File: src/rtl/pipeline_hazard_ctrl.sv
// Hazard controller: stall/flush/forward generation with a run/memwait FSM.
// Optional PERF_CNT_EN adds stall_cnt/flush_cnt performance counters.
module pipeline_hazard_ctrl #(
  parameter int ADDR_WIDTH  = 5,
  parameter int MEM_TIMEOUT = 16,
  parameter int CNT_WIDTH   = 32
) (
  input  logic                  clk,
  input  logic                  rst,
  input  logic                  trigger,
  input  logic [ADDR_WIDTH-1:0] Rs1D,
  input  logic [ADDR_WIDTH-1:0] Rs2D,
  input  logic [ADDR_WIDTH-1:0] Rs1E,
  input  logic [ADDR_WIDTH-1:0] Rs2E,
  input  logic [ADDR_WIDTH-1:0] RdE,
  input  logic [1:0]            ResultSrcE,
  input  logic                  PCSrcE,
  input  logic [ADDR_WIDTH-1:0] RdM,
  input  logic                  RegWriteM,
  input  logic [ADDR_WIDTH-1:0] RdW,
  input  logic                  RegWriteW,
  input  logic                  MemReqM,
  input  logic                  MemReadyM,
  output logic                  StallF,
  output logic                  StallD,
  output logic                  StallE,
  output logic                  StallM,
  output logic                  FlushD,
  output logic                  FlushE,
  output logic [1:0]            ForwardAE,
  output logic [1:0]            ForwardBE,
  output logic                  running,
`ifdef PERF_CNT_EN
  output logic [CNT_WIDTH-1:0]  stall_cnt,
  output logic [CNT_WIDTH-1:0]  flush_cnt,
`endif
  output logic                  mem_err
);

  localparam logic [1:0] IDLE    = 2'd0;
  localparam logic [1:0] RUN     = 2'd1;
  localparam logic [1:0] MEMWAIT = 2'd2;

  localparam int WW = $clog2(MEM_TIMEOUT) + 1;
  localparam logic [WW-1:0] TO_LAST = WW'(MEM_TIMEOUT - 1);
  localparam logic [WW-1:0] W_MAX   = '1;

  if (MEM_TIMEOUT < 2 || CNT_WIDTH < 1) begin : g_bad_param
    $error("pipeline_hazard_ctrl: bad parameter");
  end

  logic [1:0]    state_q, state_d;
  logic [WW-1:0] wait_cnt_q, wait_cnt_d;
  logic          mem_err_q, mem_err_d;

  logic idle, mem_stall, lw_stall, timeout;

  assign idle = rst | (state_q == IDLE);
  assign mem_stall = !idle & ((state_q == MEMWAIT) |
                     ((state_q == RUN) & MemReqM & !MemReadyM));
  assign lw_stall = (ResultSrcE == 2'b01) & (RdE != '0) &
                    ((RdE == Rs1D) | (RdE == Rs2D));
  assign timeout = (state_q == MEMWAIT) & !MemReadyM &
                   (wait_cnt_q == TO_LAST);

  assign running = !rst & (state_q != IDLE);
  assign mem_err = mem_err_q;

  function automatic logic [1:0] fwd(input logic [ADDR_WIDTH-1:0] rs);
    if (RegWriteM && RdM != '0 && RdM == rs) return 2'b10;
    if (RegWriteW && RdW != '0 && RdW == rs) return 2'b01;
    return 2'b00;
  endfunction

  assign ForwardAE = fwd(Rs1E);
  assign ForwardBE = fwd(Rs2E);

  // Overlapping conditions resolve top-down, so priority not unique.
  always_comb begin
    StallF = 1'b0;
    StallD = 1'b0;
    StallE = 1'b0;
    StallM = 1'b0;
    FlushD = 1'b0;
    FlushE = 1'b0;
    priority case (1'b1)
      idle: begin
        StallF = 1'b1;
        StallD = 1'b1;
        FlushE = 1'b1;
      end
      mem_stall: begin
        StallF = 1'b1;
        StallD = 1'b1;
        StallE = 1'b1;
        StallM = 1'b1;
      end
      PCSrcE: begin
        FlushD = 1'b1;
        FlushE = 1'b1;
      end
      lw_stall: begin
        StallF = 1'b1;
        StallD = 1'b1;
        FlushE = 1'b1;
      end
      default: ;
    endcase
  end

  always_comb begin
    state_d   = state_q;
    mem_err_d = mem_err_q;
    case (state_q)
      IDLE: if (trigger) state_d = RUN;
      RUN: if (MemReqM && !MemReadyM) state_d = MEMWAIT;
      MEMWAIT: begin
        if (MemReadyM) begin
          state_d = RUN;
        end else if (timeout) begin
          state_d   = IDLE;
          mem_err_d = 1'b1;
        end
      end
      default: state_d = IDLE;
    endcase
  end

  always_comb begin
    wait_cnt_d = '0;
    if (state_d == MEMWAIT && state_q == MEMWAIT)
      wait_cnt_d = (wait_cnt_q == W_MAX) ? wait_cnt_q : wait_cnt_q + 1'b1;
  end

  always_ff @(posedge clk) begin
    if (rst) begin
      state_q    <= IDLE;
      wait_cnt_q <= '0;
      mem_err_q  <= 1'b0;
    end else begin
      state_q    <= state_d;
      wait_cnt_q <= wait_cnt_d;
      mem_err_q  <= mem_err_d;
    end
  end

`ifdef PERF_CNT_EN
  logic [CNT_WIDTH-1:0] stall_cnt_q, stall_cnt_d;
  logic [CNT_WIDTH-1:0] flush_cnt_q, flush_cnt_d;

  assign stall_cnt_d = stall_cnt_q +
                       CNT_WIDTH'(StallF & (state_q != IDLE));
  assign flush_cnt_d = flush_cnt_q + CNT_WIDTH'(FlushD);
  assign stall_cnt = stall_cnt_q;
  assign flush_cnt = flush_cnt_q;

  always_ff @(posedge clk) begin
    if (rst) begin
      stall_cnt_q <= '0;
      flush_cnt_q <= '0;
    end else begin
      stall_cnt_q <= stall_cnt_d;
      flush_cnt_q <= flush_cnt_d;
    end
  end
`endif

endmodule

File: config.mk
export PLATFORM = ihp-sg13g2
export DESIGN_NAME = pipeline_hazard_ctrl
export DESIGN_NICKNAME = d
export VERILOG_FILES = /design/src/rtl/pipeline_hazard_ctrl.sv
export SDC_FILE = /design/constraint.sdc
export NUM_CORES = 1
export LEC_CHECK = 0
export BUFFER_PORTS_ARGS = -buffer_cell sg13g2_buf_2
export CAP_MARGIN = 25
export CORE_MARGIN = 20
export CORE_UTILIZATION = 30
export DETAILED_ROUTE_END_ITERATION = 6
export PLACE_DENSITY_LB_ADDON = 0.12
export RECOVER_POWER = 50
export SETUP_SLACK_MARGIN = 0.4
export SLEW_MARGIN = 20
export SYNTH_ARGS = -nofsm -noshare
export SYNTH_HDL_FRONTEND = slang
export SYNTH_SLANG_ARGS = --single-unit
File: constraint.sdc
create_clock -name clk -period 0.9 [get_ports clk]
set_input_delay 0.045 -clock clk [delete_from_list [all_inputs] [get_ports clk]]
set_output_delay 0.045 -clock clk [all_outputs]
set_load 0.005 [all_outputs]
### After elaboration in Yosys (flattened, before gate mapping)

Index checks and enable logic that the tools add are counted.

* bits in latches: 0
* memories kept: 0
* ROM bits: 0
* register bits after elaboration: 8
* bits in writable memories: 0

* add/subtract/negate cells: 1
* div/mod/pow operators: 0
* mux-type cells: 31
* bitwise logic cells: 13
* magnitude comparators: 0
* multipliers: 0
* reduce and logical (&&, ||, !) cells: 18
* shifts and indexed selects: 0
* equal/unequal tests: 12

Operators by type and width (number)
* 5-bit equality test: 6
* 2-bit two-way mux: 12
* 1-bit two-way mux: 18
* 5-bit nonzero test: 3
* 1-bit bitwise AND: 8
* 1-bit logical AND: 8
* 2-bit one-hot mux with 3 select lines: 1
* 5-bit by 1-bit adder with 5-bit output, second input constant: 1
* 5-bit by 4-bit equality test with 1-bit output, second input constant: 1
* 5-bit equality test, second input constant: 1
* 2-bit by 1-bit equality test with 1-bit output, second input constant: 2
* 2-bit equality test, second input constant: 2
* 1-bit zero test: 3
* 1-bit OR: 3
* 3-bit AND reduction: 1
* 2-bit zero test: 1
* 1-bit NOT: 2
* 2-bit nonzero test: 1
* 2-bit OR reduction: 1

### Depth between registers and ports, before layout

* depth after elaboration: 10
* mapped depth: 5

### Worst setup path after synthesis

Ideal clock, no wire load.

* path kind: register to register
* from: reg state_q[1]
* to: reg wait_cnt_q[2]
* path buffers: 0
* cell stages (with the launch flop): 4
* setup slack: 185 ps
* data required time: 770 ps
* period minus slack after synthesis: 715 ps
* arrival: 585 ps
* path through: dfrbpq_1 -> nor2b_1 -> nand2_1 -> nor3_1

* longest elaborated chain between the ends: 10
* elaborated cells between the ends (all ways): 14
* classes of those cells: eq/ne (3); mux (5); bitwise (3); reduce/logical (3)

Ends and longest elaborated chain
* start, declared: RTL line 52 `logic [1:0] state_q, state_d;`
* start signal, assigned: RTL line 141 `state_q <= state_d;`
* 2-bit equality test: RTL line 63, 114, 131
* 1-bit bitwise AND (2 in series): RTL line 63 `assign timeout = (state_q == MEMWAIT) & !MemReadyM &`
* 2-bit two-way mux: RTL line 120 `end else if (timeout) begin`
* 2-bit two-way mux: RTL line 118 `if (MemReadyM) begin`
* 2-bit one-hot mux with 3 select lines: RTL line 114 `case (state_q)`
* 2-bit equality test: RTL line 131 `if (state_d == MEMWAIT && state_q == MEMWAIT)`
* 1-bit logical AND (*): RTL line 131
* 1-bit NOT (no line) (*)
* 2-bit OR reduction (no line) (*)
* end signal, assigned: RTL line 142 `wait_cnt_q <= wait_cnt_d;`
* end, declared: RTL line 53 `logic [WW-1:0] wait_cnt_q, wait_cnt_d;`

Mark *: on every way between the ends. The rest lies on a longest branch, timed or not.
A chain may end at the register's enable or synchronous reset.

### Worst setup path after layout

* from: reg state_q[0]
* to: out FlushE

* longest elaborated chain between the ends: 7
* elaborated cells between the ends (all ways): 11
* classes of those cells: eq/ne (2); mux (2); bitwise (5); reduce/logical (2)

Ends and longest elaborated chain
* 2-bit by 1-bit equality test with 1-bit output: RTL line 60 `((state_q == RUN) & MemReqM & !MemReadyM));`
* 1-bit bitwise AND (2 in series): RTL line 60
* 1-bit OR: RTL line 59 `assign mem_stall = !idle & ((state_q == MEMWAIT) |`
* 1-bit bitwise AND: RTL line 59
* 1-bit two-way mux: RTL line 86 `priority case (1'b1)`
* 1-bit two-way mux (*): RTL line 86
* end, declared: RTL line 29 `output logic FlushE,`

Marks and branches as above.

==> summary.txt <==
Clock tree
  – CTS Hold Bufs: 0
  – Worst-skew pair later-pin latency: 0.16 ns
  – Sink Count: 8
  – Root Buffer: buf_4
  – CTS Buf Count: 3
  – CTS tree: done
  – Clock-pin slew on the worst setup and hold paths: 0.04 ns
  – CTS Buffer Depth: 2
  – CTS HTree Levels: 1

Detailed routing
  – Vias per inst: 5.41
  – Final ANT Viol Nets: 0
  – Routed Metal4 length: 56 um
  – DRT Metal2 WL: 2840 um
  – Drt pass-1 iters: 4
  – WL per Instance: 24.5 um
  – Number of DRC markers in iteration 0: 38
  – Via count: 1028
  – Routed Wire Length: 4660 um
  – DR DRC count: 0
  – Routed wire length on Metal3: 1760 um

STA
  – Final worst setup slack: -0.0487 ns
  – Slew headroom: 0.918
  – Min Hold Slack: 0.112 ns
  – Minimum clock period after layout: 0.949 ns
  – Final setup fails: 7
  – Setup TNS: -0.106 ns
  – Pins over their fanout limit: 0
  – Tcrit/Tclk final: 1.05
  – Peak Freq: 1050 MHz
  – Slew Viols, Final: 0
  – RSZ-0062 raised after global routing: true
  – Slew @ Worst Pin: 0.204 ns
  – Worst Skew: 0.000304 ns
  – Final Hold Violating Endpoints: 0

Setup path
  – Crit path launch type: flop
  – Capture point of the critical path: FlushE
  – CP Class: reg -> out
  – CP Max Fanout: 3
  – Crit end category: primary output
  – Reg-to-reg startpoint: state_q[0]
  – Critical path origin: state_q[0]
  – FF-to-FF End: wait_cnt_q[3]
  – Reg2Reg Setup Slack: 0.10 ns
  – WP data arrival: 0.90 ns
  – Cells on worst reg2reg path: 6
  – Worst EP required: 0.85 ns

Yosys
  – Distinct cells, synth: 26
  – #FFs+latches synth: 8
  – Leading area contributor after synthesis: dfrbpq_1
  – Syn Inst Count: 109
  – Seq/Total Area, Yosys: 0.263
  – Synth area leaders: dfrbpq_1 (26%), xor2_1 (23%), o21ai_1 (6.1%), xnor2_1 (5.9%), nor3_1 (4.9%)
  – Share of Yosys cell area claimed by the top area cell type: 0.263
  – Yosys warning count: 1
  – Average cell area after synthesis: 13.6 sq um
  – Synthesized area: 0.00149 sq mm

GRT
  – Vias in the first global route: 1038
  – Grt total ovfl: 0
  – GRT Util Overall: 0.0521
  – Initial antenna violation count: 0
  – Largest net degree at the start of global routing: 8
  – First-pass GRT wire length: 6990 um

Placement
  – IO buf count: 56
  – Number of instances in the placed design: 170
  – Placed cell area: 0.00207 sq mm
  – Post-DP HPWL: 3690 um
  – Gpl congestion: 0.555

Power and ir drop
  – Final Power: 1000 uW
  – Clock share of power: 0.216
  – Pwr dens: 403 mW/mm^2
  – Flop pwr share: 0.490
  – NetSw: 206 uW
  – Comb pwr share: 0.293
  – Sw frac: 0.205
  – IR drop worst, VDD: 3.91 mV
  – Pint: 798 uW
  – Leakage power: 0.144 uW

Min path
  – Worst min-delay path class: in -> reg

Final layout
  – Filler cells: 259
  – Diodes inserted: 0
  – Register area: 401 sq um
  – Ratio of cells with drive above 1 in the final layout: 0.421
  – Fin cells: 190
  – Area grow syn2layout: 67.6%
  – Nets: 236
  – Multi-input gate area: 0.00113 sq mm
  – Final instance area: 0.00249 sq mm

Run status
  – Failing checks: negative setup slack
  – Status: finished, violations left

Floorplan
  – Chip height: 110 um
  – Core area: 0.00450 sq mm
  – Num ports: 57
  – Taps Inserted: 0
  – Initial core utilization: 0.330
  – Die width: 110 um
  – Full die area: 0.0122 sq mm
  – Number of core rows: 17

Flow run
  – MaxCap Viol Count: 0
==> power groups by stage <==
stage	Combinational (uW)	Clock [uW]	Sequential, uW
after CTS	268	225	492
after global placement	223	0	500
after floorplan	111	0	499
after global routing	316	238	493
after detailed placement	228	0	500
final	294	217	492
==> synth_stat cells <==
master,count
or2_1,1
nor3_1,8
a21oi_1,4
inv_1,5
buf_1,3
nand3_1,5
a21o_1,1
xor2_1,24
xnor2_1,6
nor4_1,5
a22oi_1,1
o21ai_1,10
mux2_1,1
and3_1,1
nor2b_1,2
tiehi,1
dfrbpq_1,8
and2_1,1
nand2b_1,2
nor2_1,9
nand4_1,1
and4_1,1
or3_1,1
nand3b_1,1
or4_1,4
nand2_1,3
==> worst min-delay path by stage <==
stage,from,slack (ns),end,depth (start not counted)
2_1_floorplan,PCSrcE,0.15,FlushD,1
3_3_place_gp,mem_err,0.28,mem_err,2
3_5_place_dp,mem_err,0.28,mem_err,2
4_1_cts,MemReadyM,0.11,state_q[1],3
5_1_grt,MemReadyM,0.12,state_q[1],3
6_report,MemReadyM,0.11,state_q[1],3
==> metal layers <==
metal | up-vias | share of wire | GRT usage
Metal5 | - | 0 | 0
Metal3 | 18 | 0.38 | 0.0718
Metal4 | 0 | 0.012 | 0
Metal1 | 539 | - | -
Metal2 | 471 | 0.61 | 0.147
==> sequential cells by signal, summed over array words and instances (netlist names) <==
| signal | count |
|---|---|
| wait_cnt_q | 5 |
| mem_err | 1 |
| state_q | 2 |
==> cells in the final DEF, fill, tap and decap left out, drive strengths merged <==
cell type	n
nor2b	2
or2	1
and2	1
buf	77
mux2	1
or4	4
and4	1
nand2	3
xnor2	6
and3	1
inv	5
nor2	9
nand4	1
dfrbpq	8
nand3b	1
tiehi	8
a21o	1
nor3	8
nand3	5
nand2b	2
a22oi	1
o21ai	10
a21oi	4
or3	1
xor2	24
nor4	5
==> kinds of logic (layout without fill, tap and decap cells) <==
family          after synthesis  in the layout  share of synthesized area
simple gates                 45             45                      0.293
xor+xnor                     30             30                      0.293
compound gates               16             16                      0.101
flops                         8              8                      0.263
buf+inv                       8             82                     0.0329
other cells                   1              8                    0.00488
mux                           1              1                     0.0122
==> critical path: stages, from the launching register on <==
cell      delay (ns)
dfrbpq_2        0.19
nand3b_1        0.11
mux2_1          0.18
o21ai_1         0.10
o21ai_1         0.07
buf_2           0.09
==> per-stage QoR <==
| stage | util | worst slack, ns |
|---|---|---|
| after floorplan | - | 0.231 |
| after global placement | 0.460 | 0.0783 |
| after detailed placement | 0.460 | 0.0592 |
| after CTS | 0.523 | -0.0261 |
| after global routing | 0.554 | -0.118 |
| final | 0.554 | -0.0487 |
==> area by class of cell <==
type | instances | share of cell area
multi-input combinational | 92 | 0.454
sequential | 8 | 0.161
timing repair buffer | 73 | 0.330
clock buffer | 4 | 0.0204
tie | 8 | 0.0233
inverter | 5 | 0.0109
==> repair_timing <==
item | 4_1_cts | 5_1_grt
pin swaps | 10 | 12
setup buffers | 12 | 4
endpoints found under the hold margin | 0 | 0
setup endpoints to repair | 19 | 20
gates resized for setup | 15 | 9
cloned | 0 | 0
Power figures use the tool's default switching activity.
